==> src/rtl/alu_cdb_arbiter_if.sv <==
`default_nettype none
// ============================================================================
//  Module   : alu_cdb_arbiter_if
//  Purpose  : Bundles the request side (reservation-station entries) and the
//             common-data-bus side of the ALU CDB arbiter into one interface.
//  Ports    : req/data_req/tag_req  - per-entry completion, result, ROB tag
//             flush, cdb_ready      - pipeline flush and CDB consumer ready
//             grant                 - combinational one-hot grant to entries
//             cdb_valid/data/tag/src- registered CDB word
//             stall_cnt             - saturating backpressure counter
//  Modports : master - environment (station + CDB consumer)
//             slave  - the arbiter
//  Revision : 1.0  initial release
// ============================================================================
interface alu_cdb_arbiter_if #(
    parameter int NUM_REQ        = 8,
    parameter int REQ_INDEX_BITS = 3,
    parameter int ROB_INDEX_BITS = 4
);
    logic [NUM_REQ-1:0]                     req;
    logic [NUM_REQ-1:0][31:0]               data_req;
    logic [NUM_REQ-1:0][ROB_INDEX_BITS-1:0] tag_req;
    logic                                   flush;
    logic                                   cdb_ready;
    logic [NUM_REQ-1:0]                     grant;
    logic                                   cdb_valid;
    logic [31:0]                            cdb_data;
    logic [ROB_INDEX_BITS-1:0]              cdb_tag;
    logic [REQ_INDEX_BITS-1:0]              cdb_src;
    logic [15:0]                            stall_cnt;

    modport master (
        output req, data_req, tag_req, flush, cdb_ready,
        input  grant, cdb_valid, cdb_data, cdb_tag, cdb_src, stall_cnt
    );

    modport slave (
        input  req, data_req, tag_req, flush, cdb_ready,
        output grant, cdb_valid, cdb_data, cdb_tag, cdb_src, stall_cnt
    );
endinterface
`default_nettype wire

==> src/rtl/alu_cdb_arbiter.sv <==
`default_nettype none
// ============================================================================
//  Module   : alu_cdb_arbiter
//  Purpose  : Round-robin scheduler sharing the single CDB among the ALU
//             reservation-station entries. Picks at most one completed entry
//             per cycle, grants it, and captures its result/tag into a
//             registered CDB word that holds under consumer backpressure.
//  Ports    : clk  - clock, rising edge
//             rst  - asynchronous reset, active low
//             bus  - alu_cdb_arbiter_if.slave (requests, grant, CDB word)
//  Revision : 1.0  initial release
// ============================================================================
module alu_cdb_arbiter #(
    parameter int NUM_REQ        = 8,
    parameter int REQ_INDEX_BITS = 3,
    parameter int ROB_INDEX_BITS = 4
) (
    input  wire logic          clk,
    input  wire logic          rst,
    alu_cdb_arbiter_if.slave   bus
);

    // FSM state is exactly the CDB valid bit
    localparam logic [0:0] c_st_empty = 1'b0;
    localparam logic [0:0] c_st_full  = 1'b1;

    localparam logic [REQ_INDEX_BITS-1:0] c_last_idx = REQ_INDEX_BITS'(NUM_REQ - 1);
    localparam logic [15:0]               c_stall_max = 16'hFFFF;

    logic [0:0]                state_q,     state_d;
    logic [REQ_INDEX_BITS-1:0] rr_ptr_q,    rr_ptr_d;
    logic [NUM_REQ-1:0]        mask_q,      mask_d;
    logic [31:0]               cdb_data_q,  cdb_data_d;
    logic [ROB_INDEX_BITS-1:0] cdb_tag_q,   cdb_tag_d;
    logic [REQ_INDEX_BITS-1:0] cdb_src_q,   cdb_src_d;
    logic [15:0]               stall_cnt_q, stall_cnt_d;

    logic                      can_load;
    logic [NUM_REQ-1:0]        eligible;
    logic                      sel_found;
    logic [REQ_INDEX_BITS-1:0] sel_idx;
    logic [REQ_INDEX_BITS-1:0] probe_idx;
    logic                      do_grant;
    logic [NUM_REQ-1:0]        grant_w;

    // ------------------------------------------------------------------
    // Selection: rotating-priority scan starting at rr_ptr
    // ------------------------------------------------------------------
    always_comb begin
        // The output register may be reloaded when empty, or when the word
        // currently on the bus is being taken this very cycle.
        can_load  = !bus.flush && ((state_q == c_st_empty) || bus.cdb_ready);
        // The entry granted last cycle still shows req=1 for one more cycle
        // because the station clears its done bit a cycle late.
        eligible  = bus.req & ~mask_q;
        sel_found = 1'b0;
        sel_idx   = '0;
        probe_idx = '0;
        for (int i = 0; i < NUM_REQ; i++) begin
            probe_idx = REQ_INDEX_BITS'((int'(rr_ptr_q) + i) % NUM_REQ);
            if (!sel_found && eligible[probe_idx]) begin
                sel_found = 1'b1;
                sel_idx   = probe_idx;
            end
        end
        do_grant = can_load && sel_found;
    end

    // Grant is suppressed while reset is held so requesters never consume
    // an entry that the arbiter cannot capture.
    always_comb begin
        grant_w = '0;
        if (rst && do_grant) begin
            grant_w[sel_idx] = 1'b1;
        end
    end

    // ------------------------------------------------------------------
    // FSM: state register
    // ------------------------------------------------------------------
    always_ff @(posedge clk or negedge rst) begin
        if (!rst) begin
            state_q     <= c_st_empty;
            rr_ptr_q    <= '0;
            mask_q      <= '0;
            cdb_data_q  <= '0;
            cdb_tag_q   <= '0;
            cdb_src_q   <= '0;
            stall_cnt_q <= '0;
        end else begin
            state_q     <= state_d;
            rr_ptr_q    <= rr_ptr_d;
            mask_q      <= mask_d;
            cdb_data_q  <= cdb_data_d;
            cdb_tag_q   <= cdb_tag_d;
            cdb_src_q   <= cdb_src_d;
            stall_cnt_q <= stall_cnt_d;
        end
    end

    // ------------------------------------------------------------------
    // FSM: next-state and datapath next values
    // ------------------------------------------------------------------
    always_comb begin
        state_d = state_q;
        if (bus.flush) begin
            state_d = c_st_empty;
        end else begin
            case (state_q)
                c_st_empty: state_d = do_grant ? c_st_full : c_st_empty;
                c_st_full: begin
                    if (do_grant) begin
                        state_d = c_st_full;     // drain plus refill
                    end else if (bus.cdb_ready) begin
                        state_d = c_st_empty;    // drained, nothing to load
                    end else begin
                        state_d = c_st_full;     // hold under backpressure
                    end
                end
                default: state_d = c_st_empty;
            endcase
        end
    end

    always_comb begin
        rr_ptr_d    = rr_ptr_q;
        mask_d      = '0;
        cdb_data_d  = cdb_data_q;
        cdb_tag_d   = cdb_tag_q;
        cdb_src_d   = cdb_src_q;
        stall_cnt_d = stall_cnt_q;

        if (do_grant) begin
            cdb_data_d      = bus.data_req[sel_idx];
            cdb_tag_d       = bus.tag_req[sel_idx];
            cdb_src_d       = sel_idx;
            mask_d[sel_idx] = 1'b1;
            rr_ptr_d        = (sel_idx == c_last_idx) ? '0
                                                      : sel_idx + REQ_INDEX_BITS'(1);
        end

        if ((state_q == c_st_full) && !bus.cdb_ready && !bus.flush &&
            (stall_cnt_q != c_stall_max)) begin
            stall_cnt_d = stall_cnt_q + 16'd1;
        end
    end

    // ------------------------------------------------------------------
    // FSM: outputs
    // ------------------------------------------------------------------
    always_comb begin
        bus.grant     = grant_w;
        bus.cdb_valid = (state_q == c_st_full);
        bus.cdb_data  = cdb_data_q;
        bus.cdb_tag   = cdb_tag_q;
        bus.cdb_src   = cdb_src_q;
        bus.stall_cnt = stall_cnt_q;
    end

endmodule
`default_nettype wire

==> src/flat_wrapper.sv <==
// flat-port wrapper written by rule: the top's interface ports become plain ports
module alu_cdb_arbiter_flat 
#(
    parameter int NUM_REQ        = 8,
    parameter int REQ_INDEX_BITS = 3,
    parameter int ROB_INDEX_BITS = 4
)
  (clk, rst, bus_req, bus_data_req, bus_tag_req, bus_flush, bus_cdb_ready, bus_grant, bus_cdb_valid, bus_cdb_data, bus_cdb_tag, bus_cdb_src, bus_stall_cnt);
  alu_cdb_arbiter_if #(.NUM_REQ(NUM_REQ), .REQ_INDEX_BITS(REQ_INDEX_BITS), .ROB_INDEX_BITS(ROB_INDEX_BITS)) bus_i ();
  input  wire logic clk;
  input  wire logic rst;
  input wire logic [$bits(bus_i.req)-1:0] bus_req;
  input wire logic [$bits(bus_i.data_req)-1:0] bus_data_req;
  input wire logic [$bits(bus_i.tag_req)-1:0] bus_tag_req;
  input wire logic [$bits(bus_i.flush)-1:0] bus_flush;
  input wire logic [$bits(bus_i.cdb_ready)-1:0] bus_cdb_ready;
  output wire logic [$bits(bus_i.grant)-1:0] bus_grant;
  output wire logic [$bits(bus_i.cdb_valid)-1:0] bus_cdb_valid;
  output wire logic [$bits(bus_i.cdb_data)-1:0] bus_cdb_data;
  output wire logic [$bits(bus_i.cdb_tag)-1:0] bus_cdb_tag;
  output wire logic [$bits(bus_i.cdb_src)-1:0] bus_cdb_src;
  output wire logic [$bits(bus_i.stall_cnt)-1:0] bus_stall_cnt;
  assign bus_i.req = bus_req;
  assign bus_i.data_req = bus_data_req;
  assign bus_i.tag_req = bus_tag_req;
  assign bus_i.flush = bus_flush;
  assign bus_i.cdb_ready = bus_cdb_ready;
  assign bus_grant = bus_i.grant;
  assign bus_cdb_valid = bus_i.cdb_valid;
  assign bus_cdb_data = bus_i.cdb_data;
  assign bus_cdb_tag = bus_i.cdb_tag;
  assign bus_cdb_src = bus_i.cdb_src;
  assign bus_stall_cnt = bus_i.stall_cnt;
  alu_cdb_arbiter #(.NUM_REQ(NUM_REQ), .REQ_INDEX_BITS(REQ_INDEX_BITS), .ROB_INDEX_BITS(ROB_INDEX_BITS)) u_core (.clk(clk), .rst(rst), .bus(bus_i));
endmodule
==> config.mk <==
export PLATFORM = asap7
export DESIGN_NAME = alu_cdb_arbiter_flat
export DESIGN_NICKNAME = d
export VERILOG_FILES = /design/src/rtl/alu_cdb_arbiter_if.sv /design/src/rtl/alu_cdb_arbiter.sv /design/src/flat_wrapper.sv
export SDC_FILE = /design/constraint.sdc
export NUM_CORES = 1
export LEC_CHECK = 0
export ABC_AREA = 1
export BUFFER_PORTS_ARGS = -buffer_cell BUFx2_ASAP7_75t_R
export CAP_MARGIN = 20
export CORE_UTILIZATION = 45
export CORNER = BC
export CTS_BUF_LIST = BUFx8_ASAP7_75t_R BUFx16f_ASAP7_75t_R
export CTS_CLUSTER_SIZE = 24
export DETAILED_ROUTE_END_ITERATION = 12
export PLACE_DENSITY_LB_ADDON = 0.3
export SLEW_MARGIN = 10
export SYNTH_ARGS = -nofsm -noshare
export SYNTH_HDL_FRONTEND = slang
export SYNTH_SLANG_ARGS = --single-unit
==> constraint.sdc <==
# times in ps, capacitances in fF
create_clock -name clk -period 460 [get_ports clk]
set_input_delay 92 -clock clk [delete_from_list [all_inputs] [get_ports clk]]
set_output_delay 92 -clock clk [all_outputs]
set_load 2 [all_outputs]
======== After elaboration in Yosys (flattened, before gate mapping) ========
Index checks and enable logic that the tools add are counted.
word-level totals
  register bits after elaboration ......... 67
  input port bits ......................... 300
  output and inout port bits .............. 64
  logic and storage cells ................. 101
operators by class
  add/subtract/negate cells ............... 9
  order comparisons ....................... 10
  equality and inequality tests ........... 2
  multiplexer cells ....................... 46
  bitwise operators ....................... 3
  reduce and logical (&&, ||, !) cells .... 24
operator list
  cell                                                                   count
  32-bit binary-select mux with 3-bit select                             1
  3-bit by 4-bit < comparator with 1-bit output, second input constant   9
  32-bit 2-to-1 mux                                                      1
  3-bit 2-to-1 mux                                                       9
  1-bit binary-select mux with 3-bit select                              8
  1-bit 2-to-1 mux                                                       21
  16-bit by 1-bit adder with 16-bit output, second input constant        1
  8-bit 2-to-1 mux                                                       2
  16-bit inequality test, second input constant                          1
  1-bit logical AND                                                      14
  3-bit adder, second input constant                                     4
  4-bit binary-select mux with 3-bit select                              1
  1-bit logical NOT                                                      9
  8-bit bitwise AND                                                      1
  8-bit inverter                                                         1
  3-bit by 1-bit adder with 3-bit output, second input constant          2
  3-bit by 2-bit adder with 3-bit output, second input constant          2
  4-bit 2-to-1 mux                                                       1
  1-bit demux with 3-bit select                                          1
  3-bit == test, second input constant                                   1
  3-bit by 1-bit >= comparator with 1-bit output, second input constant  1
  1-bit one-hot mux with 2 select lines                                  1
  1-bit logical OR                                                       1
  1-bit inverter                                                         1

======== Depth between registers and ports, before layout ========
Gate-level depths: netlist (run 1).
  depth in word-level cells ............... 31
  mapped depth ............................ 21
  mapped depth without buffers ............ 18

======== Worst setup path before layout (run 1) ========
Ideal clock, no wire load.
  path kind ............................... input -> output
  start point ............................. input port bus_req[6]
  end point ............................... output port bus_grant[5]
  arrival time ............................ 337.4 ps
  required time ........................... 368.0 ps
  path slack .............................. 30.6 ps
  cell stages on the path ................. 13
  buffers on the path ..................... 2
  path through ............................ AOI21x1 OAI21x1 AOI21x1 NOR2x2 NOR3x2 NAND3x2 NOR3x1 AO21x1 NOR2x2 AND2x2 BUFx3 BUFx2 AND3x1
on the way
  longest elaborated chain between the ends .. 30
  elaborated cells between the ends (all ways) .. 55
  those cells by class .................... order compare: 2; mux: 35; bitwise: 1; reduce/logical: 17
RTL lines
  what                                                                                                                                   line                   RTL
  start, declared                                                                                                                        flat_wrapper.sv:12     input wire logic [$bits(bus_i.req)-1:0] bus_req;
  8-bit bitwise AND *                                                                                                                    alu_cdb_arbiter.sv:55  eligible = bus.req & ~mask_q;
  1-bit binary-select mux with 3-bit select                                                                                              alu_cdb_arbiter.sv:61  if (!sel_found && eligible[probe_idx]) begin
  1-bit 2-to-1 mux (implied by the code)                                                                                                 alu_cdb_arbiter.sv:61
  1-bit 2-to-1 mux                                                                                                                       alu_cdb_arbiter.sv:61
  1-bit logical NOT                                                                                                                      alu_cdb_arbiter.sv:61
  1-bit logical AND                                                                                                                      alu_cdb_arbiter.sv:61
  1-bit 2-to-1 mux                                                                                                                       alu_cdb_arbiter.sv:61
  1-bit logical NOT                                                                                                                      alu_cdb_arbiter.sv:61
  [14 not listed]                                                                                                                        -
  1-bit logical NOT                                                                                                                      alu_cdb_arbiter.sv:61
  1-bit logical AND                                                                                                                      alu_cdb_arbiter.sv:61
  3-bit 2-to-1 mux                                                                                                                       alu_cdb_arbiter.sv:61
  3-bit by 4-bit < comparator with 1-bit output (implied by the code) or 3-bit by 1-bit >= comparator with 1-bit output (tied branches)  alu_cdb_arbiter.sv:74  grant_w[sel_idx] = 1'b1;
  1-bit logical AND (implied by the code)                                                                                                alu_cdb_arbiter.sv:74
  1-bit 2-to-1 mux (implied by the code)                                                                                                 alu_cdb_arbiter.sv:74
  1-bit demux with 3-bit select                                                                                                          alu_cdb_arbiter.sv:74
  8-bit 2-to-1 mux *                                                                                                                     alu_cdb_arbiter.sv:73  if (rst && do_grant) begin
  end, declared                                                                                                                          flat_wrapper.sv:17     output wire logic [$bits(bus_i.grant)-1:0] bus_grant;
Every way passes the cells marked *; elsewhere a longest branch is shown, timed or not. The select of a mux whose other input is x is not followed.

======== Worst setup path in the final report (run 1) ========
  start point ............................. register u_core.rr_ptr_q[0]
  end point ............................... output port bus_grant[7]
on the way
  longest elaborated chain between the ends .. 29
  elaborated cells between the ends (all ways) .. 61
  those cells by class .................... add/sub: 7; order compare: 2; mux: 35; reduce/logical: 17
RTL lines
  what                                                                             line                   RTL
  start, declared                                                                  alu_cdb_arbiter.sv:31  logic [REQ_INDEX_BITS-1:0] rr_ptr_q, rr_ptr_d;
  start signal, assigned                                                           alu_cdb_arbiter.sv:92  rr_ptr_q <= rr_ptr_d;
  branches (longest 28 deep; another with 3-bit by 1-bit adder with 3-bit output)  -
  8-bit 2-to-1 mux *                                                               alu_cdb_arbiter.sv:73
Every way passes the cells marked *. The select of a mux whose other input is x is not followed.

==> flow_metrics.env, run 1 <==
export IMPL_status="finished with violations"
export IMPL_failed_checks="negative setup slack"
export IMPL_diodes=0
export IMPL_initial_core_util_pct=45.9
export IMPL_layout_setup_ws_ps=-9.46
export IMPL_cts_tree="done"
export IMPL_io_pins=364
export IMPL_numClockSinks=67
export IMPL_finalClockSkew_ps=2.90
export IMPL_holdPathStages=1
export IMPL_synth_seq_cells=67
export IMPL_ys_seq_area_share_pct=18.3
export IMPL_die_x_um=19.6
export IMPL_fp_dieH_um=19.6
export IMPL_cp_required_ps=368
export IMPL_report_final_slew_viol_count=0
export IMPL_ant_nets=0
export IMPL_finalHoldViolCount=0
export IMPL_cts_root_buf="BUFx8"
export IMPL_rows=64
export IMPL_fill_cells=1621
export IMPL_layout_nets=1782
export IMPL_min_period_ps=469
export IMPL_via_count=11952
export IMPL_gp_congestion=0.588
export IMPL_final_util_pct=58.4
export IMPL_hold_class="flop to flop"
export IMPL_cp_max_fo=6
export IMPL_cap_violations=0
export IMPL_clk_pin_slew_ps=17
export IMPL_ys_types=32
export IMPL_fin_cells=1615
export IMPL_grt_pass1_wl_um=6130
export IMPL_period_share_pct=102
export IMPL_first_pass_iters=6
export IMPL_worst_pin_slew_ps=232
export IMPL_drc=0
export IMPL_cts_buffer_depth=2
export IMPL_viasPerCell=7.40
export IMPL_drt_iter0_drc=216
export IMPL_overflow=0
export IMPL_core_area_um2=302
export IMPL_setup_viol=8
export IMPL_startpoint_type="flop"
export IMPL_reg2reg_depth=20
export IMPL_ys_warn_count=1
export IMPL_numCtsBuffers=9
export IMPL_end_kind="primary output"
export IMPL_min_to="u_core.bus.stall_cnt[15]"
export IMPL_avgRoutedWirePerCell_um=2.53
export IMPL_slew_limit_headroom_pct=27.4
export IMPL_ff2ff_setup_slack_ps=2
export IMPL_die_area_um2=383
export IMPL_netlist_instances=1072
export IMPL_worstPathArrival_ps=377
export IMPL_cts_max_level=3
export IMPL_layout_drive_gt1_share_pct=35.4
export IMPL_max_freq_ghz=2.13
export IMPL_area_growth_pct=27.1
export IMPL_grt_max_degree=145
export IMPL_critPathKind="flop to primary output"
export IMPL_grt_pass1_vias=11392
export IMPL_port_buffers=363
export IMPL_dp_hpwl_um=3080
export IMPL_grt_setup_unrepaired="true"
export IMPL_clock_latency_ps=42
export IMPL_rr_endpoint="u_core.bus.cdb_data[30]"
export IMPL_min_from="u_core.bus.stall_cnt[15]"
export IMPL_grt_usage_pct=12.6
export IMPL_netlist_area_um2=139
export IMPL_syn_mean_instance_area_um2=0.130
export IMPL_r2r_start="u_core.rr_ptr_q[0]"
export IMPL_setup_worst_path_start="u_core.rr_ptr_q[0]"
export IMPL_placed_cells=1559
export IMPL_dp_slack_ps=-0.577
export IMPL_drt_total_wl_um=4090
[stage by stage]
step | cell area, µm² | hold WS, ps | setup TNS (ps)
floorplan | 142 | 38.0 | 0
global placement | 167 | 42.6 | 0
detailed placement | 167 | 42.8 | -0.712
CTS | 173 | 43.0 | -18.1
global route | 176 | 43.9 | -150
finish | 176 | 42.9 | -45.0
[final cells by class]
| cell class | instances | area (µm²) | share of cell area [%] |
|---|---|---|---|
| flip-flops and latches | 67 | 25.4 | 14.4 |
| multi-input cells | 807 | 101 | 57.1 |
| clock inverters | 7 | 0.919 | 0.520 |
| tie cells | 67 | 2.93 | 1.66 |
| repair buffers | 433 | 36.6 | 20.7 |
| clock buffers | 9 | 1.57 | 0.892 |
| well taps | 128 | 3.73 | 2.12 |
| inverters | 97 | 4.51 | 2.55 |
[cells in the final DEF, fill, tap and decap left out, drive strengths merged]
cell,Yosys,layout
AND2,19,19
AO21,12,12
XNOR2,2,2
NOR3,7,7
BUF,100,442
INV,97,103
AND3,9,9
NAND3,191,191
DFFASRHQN,67,67
AOI21,181,181
OR2,2,2
OA21,7,7
XOR2,9,9
OR4,3,3
CKINVDC,0,1
TIEHI,1,67
NAND2,76,76
OAI22,2,2
NOR2,47,47
OAI21,237,237
AND4,2,2
OA22,1,1
[worst max-delay path by stage]
stage	to	slack [ps]	depth (start not counted)
after floorplan	bus_grant[5]	31	13
after global placement	bus_grant[7]	0.4	17
after detailed placement	bus_grant[7]	-0.6	17
after CTS	bus_grant[3]	-6	20
after global routing	bus_grant[3]	-23	20
final	bus_grant[7]	-9	20
[worst max-delay path, cell delays in order, from the launching register on]
cell and delay, ps:
DFFASRHQNx1 46, BUFx10 24, BUFx12f 16, AOI21x1 16
OAI21x1 13, AOI21x1 15, NOR2x2 13, NOR2x2 17
BUFx3 18, NAND2x2 7, NOR2x1 9, NOR2x1 12
NAND2x1 13, NOR2x1 14, NAND2x2 16, NOR2x2 12
NAND2x2 15, NAND2x2 13, NOR2x2 9, AND2x2 15
BUFx3 14
[registers in the layout, indices dropped and copies added, names as in the netlist]
register	count
u_core.bus.cdb_data	32
u_core.bus.stall_cnt	16
u_core.mask_q	8
u_core.bus.cdb_valid	1
u_core.bus.cdb_src	3
u_core.bus.cdb_tag	4
u_core.rr_ptr_q	3
[cells by family (layout without fill, tap and decap cells)]
group           Yosys count  after routing  synth area share, %
simple gates            356            356                 33.8
flops                    67             67                 18.3
xor+xnor                 11             11                 1.28
other cells               1             67               0.0315
buf+inv                 197            546                 9.92
compound gates          440            440                 36.7
[cell usage after synthesis]
cell type    instances  share of area (%)
TIEHIx1              1              0.031
AO21x1              12               0.76
AND2x2              19                1.2
INVx2                2              0.084
BUFx4f               8               0.67
NOR2x2              11                1.2
BUFx2               46                2.4
OA22x2               1               0.10
AND3x1               9               0.57
BUFx6f              18                1.9
XOR2x2               9                1.0
NAND3x1            189                 22
XNOR2x2              1               0.12
NOR3x2               1               0.21
OR4x1                3               0.22
DFFASRHQNx1         67                 18
NAND2x1             72                4.5
AOI21x1            181                 15
NOR3x1               6               0.69
INVx4                2               0.13
OAI21x1            237                 20
NAND3x2              2               0.42
AND4x1               2               0.15
BUFx3               26                1.6
BUFx5                2               0.17
OA21x2               7               0.51
OR2x2                2               0.13
INVx1               93                2.9
NAND2x2              4               0.42
XNOR2x1              1               0.13
NOR2x1              36                2.3
OAI22x1              2               0.21
[timing repair]
action | 4_1_cts | 5_1_grt
pin swaps | 25 | 20
gates resized for setup | 24 | 9
hold buffers | 0 | 0
hold endpoints to repair | 0 | 0
setup buffers | 20 | 12
endpoints found under the setup margin | 8 | 44
cloned | 1 | 6
[metal layers]
layer	vias to the layer above	global-route usage, %	wire length (µm)
M7	-	0	0
M6	0	0	0
M5	0	6.04	311
M4	246	5.71	505
M3	848	23.8	1900
M2	6433	26.8	1380
M1	4425	-	-
Power of run 1 is left out: the tool's default activity adds up to more than one toggle a clock period on the data nets, which glitch-free logic cannot reach.
==> run 2, diff against run 1 <==
Settings changed: PLACE_DENSITY from default to 0.79, PLACE_DENSITY_LB_ADDON 0.3 to default.
==> run 2 against run 1 <==
  * The flow finishes with violations (max-slew violations, negative setup slack)
  * Clock skew increased by 0.45 ps
  * Critical path depth decreased by 3
  * Utilization increased by 2.1 points
  * Via count increased by 1.8%
  * Fmax decreased by 6.0%
  * Cell count increased by 0.99%
==> flow_metrics.env, run 2 (synthesis results as in run 1) <==
export IMPL_postCtsHoldBufs=0
export IMPL_hold_class="flop to flop"
export IMPL_worst_path_stages=17
export IMPL_setup_worst_path_start="u_core.rr_ptr_q[0]"
export IMPL_dp_hpwl_um=3070
export IMPL_critPathKind="flop to flop"
export IMPL_overflow=0
export IMPL_reg2reg_depth=17
export IMPL_port_buffers=363
export IMPL_ff2ff_setup_slack_ps=-39
export IMPL_dp_slack_ps=4.04
export IMPL_grt_setup_unrepaired="true"
export IMPL_end_kind="flop"
export IMPL_cts_tree="done"
export IMPL_worstPathArrival_ps=536
export IMPL_clock_latency_ps=43
export IMPL_layout_setup_ws_ps=-39.4
export IMPL_cp_cell_sequence="BUFx10 > XNOR2x1 > OAI21x1 > AOI21x1 > NOR2x2 > BUFx6f > NOR3x2 > NAND3x2 > NOR3x2 > NAND3x2 > INVx5 > BUFx24 > BUFx16f > OAI21x1 > AOI21x1 > OAI21x1 > NAND3x1"
export IMPL_cap_violations=0
export IMPL_grt_pass1_wl_um=6080
export IMPL_io_pins=364
export IMPL_finalClockSkew_ps=3.35
export IMPL_status="finished with violations"
export IMPL_wl_m3_um=1920
export IMPL_failed_checks="max-slew violations, negative setup slack"
export IMPL_setup_viol=32
export IMPL_drt_iter0_drc=242
export IMPL_gp_congestion=0.581
export IMPL_cts_buffer_depth=2
export IMPL_fp_dieH_um=19.6
export IMPL_via_count=12168
export IMPL_final_common_cell="BUFx2"
export IMPL_max_freq_ghz=2.00
export IMPL_critPathTopFamily="buffers and inverters"
export IMPL_first_pass_iters=4
export IMPL_initial_core_util_pct=45.9
export IMPL_die_area_um2=383
export IMPL_die_x_um=19.6
export IMPL_ant_nets=0
export IMPL_layout_drive_gt1_share_pct=37.7
export IMPL_fin_area_um2=183
export IMPL_cts_root_buf="BUFx8"
export IMPL_largest_reg_flops=32
export IMPL_viasPerCell=7.46
export IMPL_layout_nets=1798
export IMPL_area_growth_pct=31.6
export IMPL_crit_path_end="u_core.bus.cdb_data[26]"
export IMPL_numCtsBuffers=9
export IMPL_path_common_cell="OAI21x1"
export IMPL_critPathBufInv=5
export IMPL_slew_limit_headroom_pct=-2.87
export IMPL_report_final_slew_viol_count=5
export IMPL_finalHoldViolCount=0
export IMPL_placedInstanceArea_um2=167
export IMPL_rr_endpoint="u_core.bus.cdb_data[26]"
export IMPL_drc=0
export IMPL_r2r_start="u_core.rr_ptr_q[0]"
export IMPL_m4_length_um=618
export IMPL_core_area_um2=302
export IMPL_avgRoutedWirePerCell_um=2.58
export IMPL_final_cell_mix="357 x BUFx2, 237 x OAI21x1, 181 x AOI21x1"
export IMPL_startpoint_type="flop"
export IMPL_drt_total_wl_um=4200
export IMPL_numClockSinks=67
export IMPL_fill_cells=1480
export IMPL_grt_pass1_vias=11340
export IMPL_rows=64
export IMPL_setup_tns_ps=-881
export IMPL_cp_required_ps=496
export IMPL_grt_usage_pct=12.5
export IMPL_min_period_ps=499
export IMPL_max_stage_delay_ps=60
export IMPL_cp_max_fo=66
export IMPL_worst_pin_slew_ps=329
export IMPL_diodes=0
export IMPL_grt_max_degree=145
export IMPL_wl_m2_um=1360
export IMPL_cts_max_level=3
export IMPL_clk_pin_slew_ps=13
export IMPL_slowest_stage="BUFx16f"
export IMPL_period_share_pct=109
==> run 2: changes by cell type in the layout (fill, tap and decap cells not counted), sizes merged <==
| cell | before | now |
|---|---|---|
| BUF | 442 | 458 |
==> run 2: final cells by class <==
cell class	count	area (µm²)	share of cell area, %
clock inverters	7	0.831	0.455
inverters	97	4.53	2.48
well taps	128	3.73	2.04
multi-input cells	807	104	57.0
flip-flops and latches	67	25.4	13.9
tie cells	67	2.93	1.60
repair buffers	449	39.6	21.7
clock buffers	9	1.57	0.862
==> run 2: worst register-to-register path, stage delays in order (launching register included) <==
cell	delay, ps
DFFASRHQNx1	42
BUFx10	24
XNOR2x1	31
OAI21x1	18
AOI21x1	15
NOR2x2	16
BUFx6f	18
NOR3x2	16
NAND3x2	18
NOR3x2	18
NAND3x2	20
INVx5	10
BUFx24	22
BUFx16f	161
OAI21x1	25
AOI21x1	14
OAI21x1	17
NAND3x1	9
==> run 2: per-layer routing <==
metal	track usage (%)	share of wire, %
M4	6.87	15
M5	5.58	7.1
M6	0	0
M2	26.1	32
M3	23.2	46
M7	0	0
==> run 2: timing repair <==
action | in CTS | in global routing
setup buffers | 24 | 20
pin swaps | 31 | 59
endpoints found under the setup margin | 8 | 44
resized for setup | 17 | 46
gates cloned | 0 | 10
endpoints found under the hold margin | 0 | 0
==> run 2: worst min path at each step <==
stage	from	endpoint	cells after the start
2_1_floorplan	u_core.bus.cdb_src[0]	u_core.bus.cdb_src[0]	1
5_1_grt	u_core.bus.cdb_src[0]	u_core.bus.cdb_src[0]	1
4_1_cts	u_core.bus.cdb_src[0]	u_core.bus.cdb_src[0]	1
3_5_place_dp	u_core.bus.cdb_src[0]	u_core.bus.cdb_src[0]	1
6_report	u_core.bus.cdb_src[0]	u_core.bus.cdb_src[0]	1
3_3_place_gp	u_core.bus.cdb_src[0]	u_core.bus.cdb_src[0]	1
==> run 2: stage by stage <==
step | instances | util (%) | hold slack (ps)
2_1_floorplan | 1138 | - | 38.0
3_3_place_gp | 1559 | 55.3 | 42.2
3_5_place_dp | 1559 | 55.3 | 42.4
4_1_cts | 1599 | 57.1 | 42.6
5_1_grt | 1631 | 60.5 | 44.0
6_report | 1631 | 60.5 | 42.9
Power of run 2 is left out for the same reason.
==> run 3, diff against run 2 <==
Settings changed: PLACE_DENSITY 0.79 to 0.82, RECOVER_POWER from default to 50.
Clock period 460 ps to 409 ps, I/O delays scaled along.
==> run 3 against run 2 <==
  * The flow finishes with violations (negative setup slack)
  * Register-to-register slack better by 27 ps
  * Count of clock-buffer cells in the layout unchanged
  * Die area unchanged
  * Cell count up 1.7%
  * Critical endpoint is now bus_grant[7]
==> flow_metrics.env, run 3 (synthesis results as in run 1) <==
export IMPL_status="finished with violations"
export IMPL_failed_checks="negative setup slack"
export IMPL_drt_total_wl_um=4120
export IMPL_layout_nets=1825
export IMPL_grt_setup_unrepaired="true"
export IMPL_largest_reg_flops=32
export IMPL_postCtsHoldBufs=0
export IMPL_first_pass_iters=6
export IMPL_period_share_pct=111
export IMPL_max_freq_ghz=2.20
export IMPL_finalHoldViolCount=0
export IMPL_multi_input_area_um2=101
export IMPL_critPathKind="flop to primary output"
export IMPL_cp_required_ps=327
export IMPL_drc=0
export IMPL_numCtsBuffers=9
export IMPL_die_x_um=19.6
export IMPL_cts_root_buf="BUFx8"
export IMPL_rows=64
export IMPL_cap_violations=0
export IMPL_area_growth_pct=28.3
export IMPL_ant_nets=0
export IMPL_fill_cells=1512
export IMPL_cts_max_level=3
export IMPL_grt_usage_pct=12.8
export IMPL_drt_iter0_drc=246
export IMPL_clk_pin_slew_ps=13
export IMPL_overflow=0
export IMPL_worst_pin_slew_ps=156
export IMPL_worstPathArrival_ps=372
export IMPL_dp_hpwl_um=3310
export IMPL_viasPerCell=7.36
export IMPL_initial_core_util_pct=45.9
export IMPL_end_kind="primary output"
export IMPL_hold_class="flop to flop"
export IMPL_fin_cells=1658
export IMPL_grt_max_degree=59
export IMPL_final_cell_mix="356 x BUFx2, 237 x OAI21x1, 188 x NAND3x1"
export IMPL_final_common_cell="BUFx2"
export IMPL_cts_tree="done"
export IMPL_cts_buffer_depth=2
export IMPL_layout_setup_ws_ps=-44.6
export IMPL_numClockSinks=67
export IMPL_core_area_um2=302
export IMPL_ff_latch_area_um2=25.4
export IMPL_avgRoutedWirePerCell_um=2.48
export IMPL_fp_dieH_um=19.6
export IMPL_report_final_slew_viol_count=0
export IMPL_via_count=12211
export IMPL_cp_max_fo=5
export IMPL_port_buffers=363
export IMPL_slew_limit_headroom_pct=51.4
export IMPL_gp_congestion=0.585
export IMPL_placed_cells=1624
export IMPL_die_area_um2=383
export IMPL_grt_pass1_wl_um=6210
export IMPL_min_period_ps=454
export IMPL_startpoint_type="flop"
export IMPL_io_pins=364
export IMPL_diodes=0
export IMPL_layout_drive_gt1_share_pct=37.1
export IMPL_clock_latency_ps=42
export IMPL_grt_pass1_vias=11854
export IMPL_finalClockSkew_ps=2.69
export IMPL_setup_viol=19
[run 3: cell types whose count changed in the layout (fill, tap and decap cells not counted), sizes merged]
| cell | previous run | this run |
|---|---|---|
| BUF | 458 | 485 |
| INV | 103 | 104 |
| CKINVDC | 1 | 0 |
[run 3: cell type report]
cell class / instances / area share, %
Sequential cell: 67 / 14.3
Inverter: 97 / 2.50
Tie cell: 67 / 1.64
Tap cell: 128 / 2.09
Timing Repair Buffer: 476 / 21.8
Clock buffer: 9 / 0.884
Clock inverter: 7 / 0.352
Multi-Input combinational cell: 807 / 56.5
[run 3: per-stage QoR]
stage | hold slack [ps] | setup TNS (ps) | worst slack (ps) | area [µm²] | utilization, %
3_3_place_gp | 39.8 | -54.4 | -12.6 | 172 | 57.0
3_5_place_dp | 42.2 | -98.0 | -19.0 | 172 | 57.0
5_1_grt | 44.7 | -404 | -57.6 | 178 | 58.9
6_report | 42.7 | -367 | -44.6 | 178 | 58.9
4_1_cts | 42.4 | -278 | -39.8 | 175 | 58.0
2_1_floorplan | 38.0 | 0 | 0.0155 | 142 | -
[run 3: what timing repair did]
action	in CTS	in global routing
gates cloned	0	4
endpoints found under the setup margin	10	43
setup buffers	4	10
gates resized for setup	11	42
pin swaps	8	27
[run 3: critical path, cell delays in order (launching register included)]
cell	delay [ps]
DFFASRHQNx1	46
BUFx6f	20
XOR2x2	27
BUFx3	17
NAND2x1	12
INVx1	9
NOR2x1	9
OAI21x1	17
NAND3x2	23
NOR2x2	12
NAND2x2	14
NOR2x2	12
NAND2x2	12
NAND2x2	9
NOR2x2	15
INVx3	10
NAND2x2	18
NOR2x2	10
AND2x2	16
BUFx3	14
[run 3: final timing paths]
kind                                       start                       to  slack (ps)  depth (start not counted)
max reg2reg                   u_core.rr_ptr_q[0]    u_core.bus.cdb_tag[2]         -12                         18
max                           u_core.rr_ptr_q[0]             bus_grant[7]         -45                         19
min                        u_core.bus.cdb_src[0]    u_core.bus.cdb_src[0]          43                          1
max in group asynchronous                    rst  u_core.bus.cdb_data[11]         292                          2
min reg2reg                u_core.bus.cdb_src[0]    u_core.bus.cdb_src[0]          43                          1
min in group asynchronous                    rst       u_core.rr_ptr_q[2]          48                          1
[run 3: routing by layer]
| metal | GRT usage (%) | vias up | wire (µm) |
|---|---|---|---|
| M7 | 0 | - | 0 |
| M6 | 0 | 0 | 0 |
| M5 | 5.74 | 0 | 296 |
| M4 | 6.28 | 234 | 594 |
| M3 | 24.6 | 975 | 1940 |
| M2 | 26.5 | 6489 | 1280 |
| M1 | - | 4513 | - |
Power of run 3 is left out for the same reason.
